===== config.mk =====
export PLATFORM = asap7
export DESIGN_NAME = seg7_scan_driver
export DESIGN_NICKNAME = d
export VERILOG_FILES = /design/src/rtl/seg7_pkg.sv /design/src/rtl/seg7_encode.sv /design/src/rtl/seg7_scan_driver.sv
export SDC_FILE = /design/constraint.sdc
export NUM_CORES = 1
export LEC_CHECK = 0
export ABC_AREA = 1
export BUFFER_PORTS_ARGS = -buffer_cell BUFx2_ASAP7_75t_R
export CAP_MARGIN = 5
export CORE_MARGIN = 1
export CORE_UTILIZATION = 30
export CORNER = BC
export CTS_CLUSTER_DIAMETER = 50
export DETAILED_ROUTE_END_ITERATION = 10
export MAX_ROUTING_LAYER = M5
export PLACE_DENSITY = 0.56
export SLEW_MARGIN = 15
export SYNTH_ARGS = -nofsm -noshare
export SYNTH_HDL_FRONTEND = slang
export SYNTH_SLANG_ARGS = --single-unit

===== constraint.sdc =====
# times in ps, capacitances in fF
create_clock -name clk -period 190 [get_ports clk]
set_input_delay 28.5 -clock clk [delete_from_list [all_inputs] [get_ports clk]]
set_output_delay 28.5 -clock clk [all_outputs]
set_load 1 [all_outputs]

===== src/rtl/seg7_pkg.sv =====
// rtl/seg7_pkg.sv - segment bus type, segment bit positions and hex glyph table.
package seg7_pkg;

    typedef logic [7:0] seg_t;

    localparam int SEG_A  = 0;
    localparam int SEG_B  = 1;
    localparam int SEG_C  = 2;
    localparam int SEG_D  = 3;
    localparam int SEG_E  = 4;
    localparam int SEG_F  = 5;
    localparam int SEG_G  = 6;
    localparam int SEG_DP = 7;

    // Active-high {g,f,e,d,c,b,a} glyphs for 0-9 then A, b, C, d, E, F.
    localparam logic [6:0] SEG_ENC [16] = '{
        7'h3F, 7'h06, 7'h5B, 7'h4F, 7'h66, 7'h6D, 7'h7D, 7'h07,
        7'h7F, 7'h6F, 7'h77, 7'h7C, 7'h39, 7'h5E, 7'h79, 7'h71
    };

endpackage


===== src/rtl/seg7_encode.sv =====
// rtl/seg7_encode.sv - 4-bit value plus blank and dp to active-high segment bus.
module seg7_encode
    import seg7_pkg::*;
(
    input  logic [3:0] i_val,
    input  logic       i_blank,
    input  logic       i_dp,
    output seg_t       o_seg
);

    always_comb begin
        o_seg         = '0;
        o_seg[SEG_DP] = i_dp;
        if (!i_blank) begin
            o_seg[SEG_G:SEG_A] = SEG_ENC[i_val];
        end
    end

endmodule


===== src/rtl/seg7_scan_driver.sv =====
// rtl/seg7_scan_driver.sv - multiplexed N-digit seven-segment scanner with double-buffered digits.
// Optional SEG7_BLINK_EN adds blink_mask, BLINK_FRAMES and a frame-based blink phase.
module seg7_scan_driver
    import seg7_pkg::*;
#(
    parameter int NUM_DIGITS  = 4,
    parameter int REFRESH_DIV = 1000,
    parameter int ACTIVE_LOW  = 0
`ifdef SEG7_BLINK_EN
    ,
    parameter int BLINK_FRAMES = 64
`endif
) (
    input  logic                    clk,
    input  logic                    reset,
    input  logic [4*NUM_DIGITS-1:0] digits,
    input  logic                    load,
    input  logic                    blank_lz,
    input  logic [NUM_DIGITS-1:0]   dp_mask,
`ifdef SEG7_BLINK_EN
    input  logic [NUM_DIGITS-1:0]   blink_mask,
`endif
    output seg_t                    seg,
    output logic [NUM_DIGITS-1:0]   an,
    output logic                    frame_done
);

    localparam int IDX_W = (NUM_DIGITS > 1) ? $clog2(NUM_DIGITS) : 1;
    localparam int PC_W  = (REFRESH_DIV > 1) ? $clog2(REFRESH_DIV) : 1;
    localparam logic [IDX_W-1:0]      IDX_LAST = IDX_W'(NUM_DIGITS - 1);
    localparam logic [PC_W-1:0]       PC_LAST  = PC_W'(REFRESH_DIV - 1);
    localparam seg_t                  SEG_OFF  = (ACTIVE_LOW != 0) ? 8'hFF : 8'h00;
    localparam logic [NUM_DIGITS-1:0] AN_OFF   = {NUM_DIGITS{ACTIVE_LOW != 0}};

    logic [PC_W-1:0]         r_pc;
    logic [IDX_W-1:0]        r_idx;
    logic [4*NUM_DIGITS-1:0] r_pend;
    logic [4*NUM_DIGITS-1:0] r_disp;
    logic                    r_wrap_d;

    logic                    w_pc_tc;
    logic                    w_wrap;
    logic [NUM_DIGITS-1:0]   w_an_next;
    logic [NUM_DIGITS-1:0]   w_lz_mask;
    logic                    w_zero_run;
    logic [3:0]              w_sel_val;
    logic                    w_sel_blank;
    logic                    w_sel_dp;
    logic                    w_blink_off;
    seg_t                    w_enc_seg;
    seg_t                    w_seg_next;

    assign w_pc_tc = (r_pc == PC_LAST);
    assign w_wrap  = w_pc_tc && (r_idx == IDX_LAST);

    always_comb begin
        w_an_next = '0;
        w_sel_val = '0;
        for (int i = 0; i < NUM_DIGITS; i++) begin
            w_an_next[i] = (r_idx == IDX_W'(i));
            if (w_an_next[i]) begin
                w_sel_val = r_disp[4*i +: 4];
            end
        end
    end

    // Walk down from the top digit; a digit is blankable while all digits above it and itself are zero.
    always_comb begin
        w_lz_mask  = '0;
        w_zero_run = 1'b1;
        for (int i = NUM_DIGITS - 1; i >= 1; i--) begin
            w_zero_run   = w_zero_run & (r_disp[4*i +: 4] == 4'd0);
            w_lz_mask[i] = blank_lz & w_zero_run;
        end
    end

    assign w_sel_blank = |(w_lz_mask & w_an_next);
    assign w_sel_dp    = |(dp_mask & w_an_next);

    seg7_encode u_encode (
        .i_val   (w_sel_val),
        .i_blank (w_sel_blank),
        .i_dp    (w_sel_dp),
        .o_seg   (w_enc_seg)
    );

`ifdef SEG7_BLINK_EN
    localparam int BL_W = (BLINK_FRAMES > 1) ? $clog2(BLINK_FRAMES) : 1;

    logic [BL_W-1:0] r_blink_cnt;
    logic            r_blink_phase;

    always_ff @(posedge clk) begin
        if (reset) begin
            r_blink_cnt   <= '0;
            r_blink_phase <= 1'b0;
        end else if (w_wrap) begin
            if (r_blink_cnt == BL_W'(BLINK_FRAMES - 1)) begin
                r_blink_cnt   <= '0;
                r_blink_phase <= ~r_blink_phase;
            end else begin
                r_blink_cnt <= r_blink_cnt + BL_W'(1);
            end
        end
    end

    assign w_blink_off = r_blink_phase & (|(blink_mask & w_an_next));
`else
    assign w_blink_off = 1'b0;
`endif

    assign w_seg_next = w_blink_off ? 8'h00 : w_enc_seg;

    always_ff @(posedge clk) begin
        if (reset) begin
            r_pc       <= '0;
            r_idx      <= '0;
            r_pend     <= '0;
            r_disp     <= '0;
            r_wrap_d   <= 1'b0;
            seg        <= SEG_OFF;
            an         <= AN_OFF;
            frame_done <= 1'b0;
        end else begin
            r_pc <= w_pc_tc ? '0 : r_pc + PC_W'(1);
            if (w_pc_tc) begin
                r_idx <= w_wrap ? '0 : r_idx + IDX_W'(1);
            end
            if (load) begin
                r_pend <= digits;
            end
            // A load landing on the wrap cycle bypasses pending so it is not delayed a frame.
            if (w_wrap) begin
                r_disp <= load ? digits : r_pend;
            end
            r_wrap_d   <= w_wrap;
            seg        <= w_seg_next ^ SEG_OFF;
            an         <= w_an_next ^ AN_OFF;
            frame_done <= r_wrap_d;
        end
    end

endmodule


==> impl_metrics.json, run 1 <==
{
  "dp.cells": 492,
  "synth_top_area_share_pct": 38.7,
  "rsz0062_at_grt": "true",
  "yosys_warnings": 1,
  "insertion_delay_ps": 46,
  "route.m3.wl_um": 311,
  "syn_nets": 373,
  "portBuffers": 36,
  "start_util_pct": 30.7,
  "hp-class": "in2reg",
  "grt_pass1_wl_um": 1250,
  "fin_util_pct": 38.0,
  "synth_top_flop_cell": "DFFHQNx1",
  "cap_violations": 0,
  "drive_gt1_share_pct": 31.5,
  "drt_wl_total_um": 745,
  "power_leakage_nw": 36.1,
  "h-tree-depth": 3,
  "first_pass_iters": 2,
  "die_h_um": 14.1,
  "cts_tree": "built",
  "status": "finished, final reports clean",
  "root_buffer": "BUFx4",
  "max_freq_mhz": 5300,
  "total_power_mw": 0.964,
  "die_w_um": 14.1,
  "end_kind": "flip-flop",
  "maxSlewHeadroom_pct": 76.7,
  "dp_slack_ps": -5.63,
  "pin_count": 37,
  "min_period_ps": 189,
  "tns_ps": 0,
  "fill_cells": 706,
  "gr-total-overflow": 0,
  "maxSlewViolCount": 0,
  "critPathRequiredTime_ps": 225,
  "core_area_um2": 142,
  "cts_buffer_depth": 2,
  "nNetsFinal": 451,
  "critical_path_class": "reg2reg",
  "yosys-top-cells-count": "58 x DFFHQNx1, 54 x NOR2x1, 39 x INVx1",
  "wl_per_cell_um": 1.43,
  "setup_viol": 0,
  "avgSynthCellArea_um2": 0.125,
  "cts.sinks": 58,
  "drc": 0,
  "place_area_um2": 50.6,
  "first_iter_violations": 59,
  "cts_buffers": 9,
  "clock_skew_ps": 2.25,
  "area_growth_pct": 23.8,
  "async_flop_share_pct": 0,
  "cp.arrival_ps": 224,
  "irDropWorstVdd_uv": 3550,
  "grt_max_degree": 34,
  "ys_types": 29,
  "wl_m4_um": 49,
  "worst_slack_ps": 1.34,
  "hold_viol": 0,
  "gp_congestion": 0.602,
  "ys_ff_latch": 58,
  "yosysTopAreaCell": "DFFHQNx1",
  "finalCritPeriodShare_pct": 99.3,
  "synth_cells": 349,
  "vias_per_cell": 5.43,
  "synth_most_common_cell": "DFFHQNx1",
  "netlist_top_cells_area": "DFFHQNx1 39%, NOR2x1 11%, AOI21x1 9.4%, NAND2x1 7.4%, AO21x1 5.8%",
  "diodes": 0,
  "final_area_um2": 54.1,
  "ys_seq_area_share_pct": 38.7,
  "cts.reportedPaths.clkPinSlew_ps": 14,
  "tightest_slew_ps": 74.7,
  "fp.dieArea_um2": 198,
  "rows": 44,
  "fin_hold_ws_ps": 3.36,
  "hpwl_um": 582,
  "m2_length_um": 362,
  "final-instance-count-excl-fill": 520,
  "postRouteAntennaNets": 0,
  "crit_fanout": 8,
  "grt_pass1_vias": 2670,
  "grtUsageTotal_pct": 6.55,
  "critPathLaunchType": "flip-flop",
  "vias": 2823,
  "syn_area_um2": 43.7,
  "power.density_mw_per_mm2": 17800
}
[routing by layer]
layer | global-route usage, % | share of wire [%] | vias to the layer above
M3 | 8.17 | 42 | 88
M4 | 2.14 | 6.6 | 18
M6 | - | 0 | 0
M5 | 2.05 | 3.0 | 0
M1 | - | - | 1273
M2 | 12.6 | 49 | 1444
M7 | - | 0 | -
[critical path: stages, from the launching register on]
cell and delay (ps):
DFFHQNx2 50, BUFx6f 23, INVx8 10, NOR3x1 10
NOR2x1 14, NAND2x2 16, BUFx6f 18, AOI21x1 13
OAI21x1 10, AOI21x1 9
[worst paths after layout]
check	from	end	slack [ps]	cells past startpoint
setup / recovery	r_idx[0]	seg[0]	1	9
setup reg to reg	r_idx[0]	seg[0]	1	9
hold / removal	reset	an[1]	3	2
hold reg to reg	r_wrap_d	frame_done	32	1
[report_power, final]
group | total (mW) | leakage (nW) | switching (mW) | internal (mW)
logic | 0.0757 | 25.1 | 0.0414 | 0.0343
clock network | 0.412 | 1.59 | 0.161 | 0.250
registers | 0.476 | 9.42 | 0.00468 | 0.472
total | 0.964 | 36.1 | 0.207 | 0.756
[area by class of cell]
| class | instances | area [um2] | area share (%) |
|---|---|---|---|
| inverter | 44 | 2.16 | 3.99 |
| timing repair buffer | 82 | 7.10 | 13.1 |
| multi-input combinational | 232 | 23.4 | 43.2 |
| sequential | 58 | 16.9 | 31.3 |
| clock buffer | 16 | 1.95 | 3.61 |
| tap | 88 | 2.57 | 4.75 |
[state kept, by name, summed over array words and instances, names as in the netlist]
| name | count |
|---|---|
| seg | 8 |
| r_disp | 16 |
| frame_done | 1 |
| an | 4 |
| r_wrap_d | 1 |
| r_idx | 2 |
| r_pc | 10 |
| r_pend | 16 |
[placed cells by master, fill, tap and decap left out, types with 5 or more instances in the layout]
cell / instances
BUFx3: 37
BUFx4: 9
AND2x2: 8
INVx1: 38
AND3x1: 10
OA21x2: 5
AO21x1: 29
OAI21x1: 13
OR3x1: 16
NOR2x1: 53
BUFx2: 40
DFFHQNx1: 57
NAND2x2: 8
NAND2x1: 34
NOR2x2: 6
AOI21x1: 35
BUFx6f: 8
[what timing repair did]
action | in CTS | in global routing
pin swaps | 6 | 10
gates resized for setup | 4 | 2
hold buffers | 0 | 1
endpoints found under the setup margin | 3 | 17
setup buffers | 6 | 5
gates cloned | 0 | 0
endpoints found under the hold margin | 0 | 1
[logic make-up after synthesis]
family / synth area share (%)
simple gates: 31.9
compound gates: 20.7
buf+inv: 8.58
flops: 38.7
Note: power is estimated with default switching activity, not from simulation.
==> run 2, diff against run 1 <==
--- a/config.mk
+++ b/config.mk
@@ -9,12 +9,12 @@
 export BUFFER_PORTS_ARGS = -buffer_cell BUFx2_ASAP7_75t_R
 export CAP_MARGIN = 5
 export CORE_MARGIN = 1
-export CORE_UTILIZATION = 30
+export CORE_UTILIZATION = 50
 export CORNER = BC
 export CTS_CLUSTER_DIAMETER = 50
 export DETAILED_ROUTE_END_ITERATION = 10
 export MAX_ROUTING_LAYER = M5
-export PLACE_DENSITY = 0.56
+export PLACE_DENSITY = 0.8
 export SLEW_MARGIN = 15
 export SYNTH_ARGS = -nofsm -noshare
 export SYNTH_HDL_FRONTEND = slang
==> run 2 against run 1 <==
  * Flip-flop and latch count stayed put
  * First-iteration DRC count down 41%
  * Combinational power is 0.7% higher
  * Setup slack worse by 0.23 ps
  * Critical path depth unchanged
  * Critical endpoint is now seg[4]
  * Largest cell class unchanged
  * Highest routed layer unchanged
==> impl_metrics.json, run 2 (synthesis results as in run 1) <==
{
  "status": "finished, final reports clean",
  "die_h_um": 11.3,
  "first_pass_iters": 3,
  "hold_viol": 0,
  "final_common_cell": "DFFHQNx1",
  "hold_start": "digits[12]",
  "power.density_mw_per_mm2": 17200,
  "largestRegisters": "r_disp x16, r_pend x16, r_pc x10",
  "pin_count": 37,
  "tns_ps": 0,
  "r2r_slack_ps": 1,
  "min_period_ps": 189,
  "drt_wl_total_um": 715,
  "gp_congestion": 0.608,
  "vias_per_cell": 5.89,
  "root_buffer": "BUFx2",
  "cts.reportedPaths.clkPinSlew_ps": 21,
  "area_growth_pct": 20.6,
  "critical_path_class": "reg2reg",
  "cts.sinks": 58,
  "core_area_um2": 85.3,
  "power_leakage_nw": 35.0,
  "cp.arrival_ps": 224,
  "die_w_um": 11.3,
  "critPathLaunch": "r_idx[1]",
  "drc": 0,
  "wl_per_cell_um": 1.44,
  "diodes": 0,
  "vias": 2920,
  "cts_buffers": 9,
  "critPathRequiredTime_ps": 225,
  "fin_hold_ws_ps": 6.89,
  "rr_startpoint": "r_idx[1]",
  "cts_tree": "built",
  "postRouteAntennaNets": 0,
  "cap_violations": 0,
  "hp-class": "in2reg",
  "gr-total-overflow": 0,
  "fp.dieArea_um2": 129,
  "final-instance-count-excl-fill": 496,
  "irDropWorstVdd_uv": 7400,
  "grt_pass1_wl_um": 1200,
  "critPathLaunchType": "flip-flop",
  "final_cell_mix": "57 x DFFHQNx1, 52 x NOR2x1, 51 x BUFx2",
  "grt_max_degree": 36,
  "grtUsageTotal_pct": 9.56,
  "maxSlewHeadroom_pct": 77.6,
  "maxSlewViolCount": 0,
  "end_kind": "flip-flop",
  "dp.cells": 472,
  "h-tree-depth": 3,
  "grt_pass1_vias": 2819,
  "crit_fanout": 6,
  "finalCritPeriodShare_pct": 99.4,
  "fill_cells": 444,
  "nNetsFinal": 447,
  "max_freq_mhz": 5290,
  "drive_gt1_share_pct": 30.8,
  "rows": 34,
  "tightest_slew_ps": 71.8,
  "insertion_delay_ps": 45,
  "cts_buffer_depth": 2,
  "first_iter_violations": 35,
  "clock_skew_ps": 4.31,
  "portBuffers": 36,
  "rsz0062_at_grt": "true",
  "hpwl_um": 549,
  "setup_viol": 0,
  "start_util_pct": 51.2
}
[run 2: worst paths after layout]
path                 to  depth (start not counted)
max              seg[4]                          9
min          r_pend[12]                          4
max reg2reg      seg[4]                          9
min reg2reg  frame_done                          1
[run 2: report_power, final]
group | internal [mW] | switching, mW
clock | 0.190 | 0.166
sequential | 0.469 | 0.00471
combinational | 0.0348 | 0.0415
[run 2: critical path, cell delays in order (launching register included)]
cell      delay (ps)
DFFHQNx1          48
BUFx3             18
NOR2x2            14
AND2x2            21
INVx1              9
OAI21x1           18
BUFx3             19
NAND2x1           13
OAI21x1           12
NOR2x2             7
[run 2: repair_timing]
action,in CTS,in global routing
setup endpoints to repair,11,7
hold buffers,1,0
hold endpoints to repair,2,0
setup buffers,0,5
pin swaps,1,7
gates resized for setup,1,7
gates cloned,0,2
[run 2: per-layer routing]
| layer | wire (um) | share of wire [%] | up-vias | GRT usage, % |
|---|---|---|---|---|
| M1 | - | - | 1266 | - |
| M2 | 302 | 42 | 1520 | 17.5 |
| M3 | 334 | 47 | 118 | 13.7 |
| M4 | 63 | 8.8 | 16 | 2.47 |
| M5 | 15 | 2.1 | 0 | 2.33 |
| M6 | 0 | 0 | 0 | - |
| M7 | 0 | 0 | - | - |
[run 2: final cells by class]
cell class / count / area, um2 / share of cell area [%]
clock buffer: 16 / 1.66 / 3.16
inverter: 44 / 2.19 / 4.15
sequential: 58 / 16.9 / 32.2
multi-input combinational: 232 / 23.2 / 44.1
timing repair buffer: 78 / 6.66 / 12.7
tap: 68 / 1.98 / 3.77
[run 2: stage by stage]
| step | utilization [%] | total power [mW] | instance area, um2 | setup WS (ps) |
|---|---|---|---|---|
| after CTS | 60.9 | 0.909 | 51.9 | -1.04 |
| after global placement | 58.8 | 0.566 | 50.1 | 0.875 |
| after detailed placement | 58.8 | 0.567 | 50.1 | -1.06 |
| after global routing | 61.7 | 0.929 | 52.6 | -4.33 |
| after floorplan | - | 0.544 | 43.8 | -1.35 |
| final | 61.7 | 0.905 | 52.6 | 1.11 |
==> run 3, diff against run 2 <==
--- a/config.mk
+++ b/config.mk
@@ -14,7 +14,7 @@
 export CTS_CLUSTER_DIAMETER = 50
 export DETAILED_ROUTE_END_ITERATION = 10
 export MAX_ROUTING_LAYER = M5
-export PLACE_DENSITY = 0.8
+export PLACE_DENSITY = 0.77
 export SLEW_MARGIN = 15
 export SYNTH_ARGS = -nofsm -noshare
 export SYNTH_HDL_FRONTEND = slang
==> constraint.sdc (replaced) <==
# times in ps, capacitances in fF
create_clock -name clk -period 230 [get_ports clk]
set_input_delay 34.5 -clock clk [delete_from_list [all_inputs] [get_ports clk]]
set_output_delay 34.5 -clock clk [all_outputs]
set_load 1 [all_outputs]
==> run 3 against run 2 <==
  * Clock skew fell by 0.36 ps
  * Setup slack improved by 17 ps
  * Core utilization fell by 4.0 points
  * Combinational power is 20% lower
  * Sequential power decreased by 17%
  * First-iteration DRC count rose by 120%
  * Maximum frequency down 11%
  * Worst hold slack worse by 5.7 ps
  * Non-clock buffer count decreased by 35
  * Critical endpoint is now seg[3]
  * Largest power group unchanged
  * Highest routed layer unchanged
==> impl_metrics.json, run 3 (synthesis results as in run 1) <==
{
  "cap_violations": 0,
  "cts_hold_buf": 0,
  "final-instance-count-excl-fill": 461,
  "rows": 34,
  "hold_viol": 0,
  "gr-total-overflow": 0,
  "fill_cells": 466,
  "gp_congestion": 0.634,
  "diodes": 0,
  "path_delay_family": "simple AND/OR/NAND/NOR gates",
  "postRouteAntennaNets": 0,
  "dp.cells": 445,
  "drc": 0,
  "nNetsFinal": 412,
  "die_h_um": 11.3,
  "cts_tree": "built",
  "vias_per_cell": 6.00,
  "critical_path_class": "reg2reg",
  "insertion_delay_ps": 45,
  "fin_util_pct": 57.7,
  "hpwl_um": 513,
  "grt_max_degree": 37,
  "power_leakage_nw": 29.8,
  "start_util_pct": 51.2,
  "grt_pass1_vias": 2662,
  "irDropWorstVdd_uv": 5960,
  "core_area_um2": 85.3,
  "grt_pass1_wl_um": 1140,
  "cts_buffer_depth": 2,
  "final_common_cell": "DFFHQNx1",
  "cts.reportedPaths.clkPinSlew_ps": 23,
  "cts.sinks": 58,
  "root_buffer": "BUFx2",
  "postCtsSetupBuffers": 0,
  "cp_slowest_cell": "DFFHQNx1",
  "crit_fanout": 10,
  "h-tree-depth": 3,
  "portBuffers": 36,
  "cts_buffers": 9,
  "crit_buf_inv": 1,
  "cpPeakStageDelay_ps": 48,
  "finalCritPeriodShare_pct": 91.9,
  "final_cell_mix": "58 x DFFHQNx1, 54 x NOR2x1, 45 x BUFx2",
  "clock_skew_ps": 3.95,
  "die_w_um": 11.3,
  "maxSlewHeadroom_pct": 70.7,
  "cts_resized": 0,
  "vias": 2767,
  "power.density_mw_per_mm2": 15700,
  "drt_wl_total_um": 674,
  "area_growth_pct": 12.7,
  "largestRegisters": "r_disp x16, r_pend x16, r_pc x10",
  "cp.arrival_ps": 249,
  "end_kind": "flip-flop",
  "grtUsageTotal_pct": 9.14,
  "tightest_slew_ps": 93.6,
  "crit_chain": "BUFx3 > NAND2x2 > NOR2x2 > NOR2x1 > NAND2x2 > NOR2x1 > NAND2x1 > AOI21x1 > NOR2x2",
  "fp.dieArea_um2": 129,
  "maxSlewViolCount": 0,
  "max_freq_mhz": 4730,
  "wl_per_cell_um": 1.46,
  "tns_ps": 0,
  "setup_viol": 0,
  "status": "finished, final reports clean",
  "first_iter_violations": 78,
  "drive_gt1_share_pct": 22.9,
  "min_period_ps": 211,
  "first_pass_iters": 2,
  "rsz0062_at_grt": "false",
  "pin_count": 37,
  "hp-class": "in2reg",
  "critPathRequiredTime_ps": 267,
  "critPathLaunchType": "flip-flop"
}
==> run 3: stage by stage <==
step | total power, mW | hold slack [ps] | area [um2] | setup WS [ps]
2_1_floorplan | 0.450 | 32.8 | 43.7 | 36.5
5_1_grt | 0.791 | 0.174 | 49.2 | 10.8
4_1_cts | 0.776 | 1.54 | 49.2 | 19.5
3_5_place_dp | 0.467 | 33.6 | 47.4 | 17.1
3_3_place_gp | 0.466 | 33.0 | 47.4 | 21.3
6_report | 0.773 | 1.21 | 49.2 | 18.6
==> run 3: path summary, 6_finish.rpt <==
| path | startpoint | slack [ps] | cells after the start | end |
|---|---|---|---|---|
| hold / removal | reset | 1 | 2 | frame_done |
| hold reg to reg | r_wrap_d | 34 | 1 | frame_done |
| setup reg to reg | r_idx[0] | 19 | 9 | seg[3] |
| setup / recovery | r_idx[0] | 19 | 9 | seg[3] |
==> run 3: final cells by class <==
class / count / area, um2 / share of cell area, %
inverters: 44 / 2.14 / 4.36
multi-input cells: 232 / 23.0 / 46.7
flip-flops and latches: 58 / 16.9 / 34.4
well taps: 68 / 1.98 / 4.03
clock buffers: 14 / 1.68 / 3.41
clock inverters: 2 / 0.146 / 0.296
repair buffers: 43 / 3.35 / 6.81
==> run 3: layer usage <==
metal,global-route usage [%],up-vias,wire length (um)
M1,-,1196,-
M2,16.8,1453,307
M3,12.9,104,303
M4,2.70,14,50
M5,2.03,0,12
M6,-,0,0
M7,-,-,0
==> run 3: power breakdown <==
| group | leakage (nW) | internal [mW] | switching [mW] |
|---|---|---|---|
| sequential | 9.37 | 0.387 | 0.00411 |
| combinational | 19.0 | 0.0271 | 0.0336 |
| clock | 1.44 | 0.174 | 0.147 |
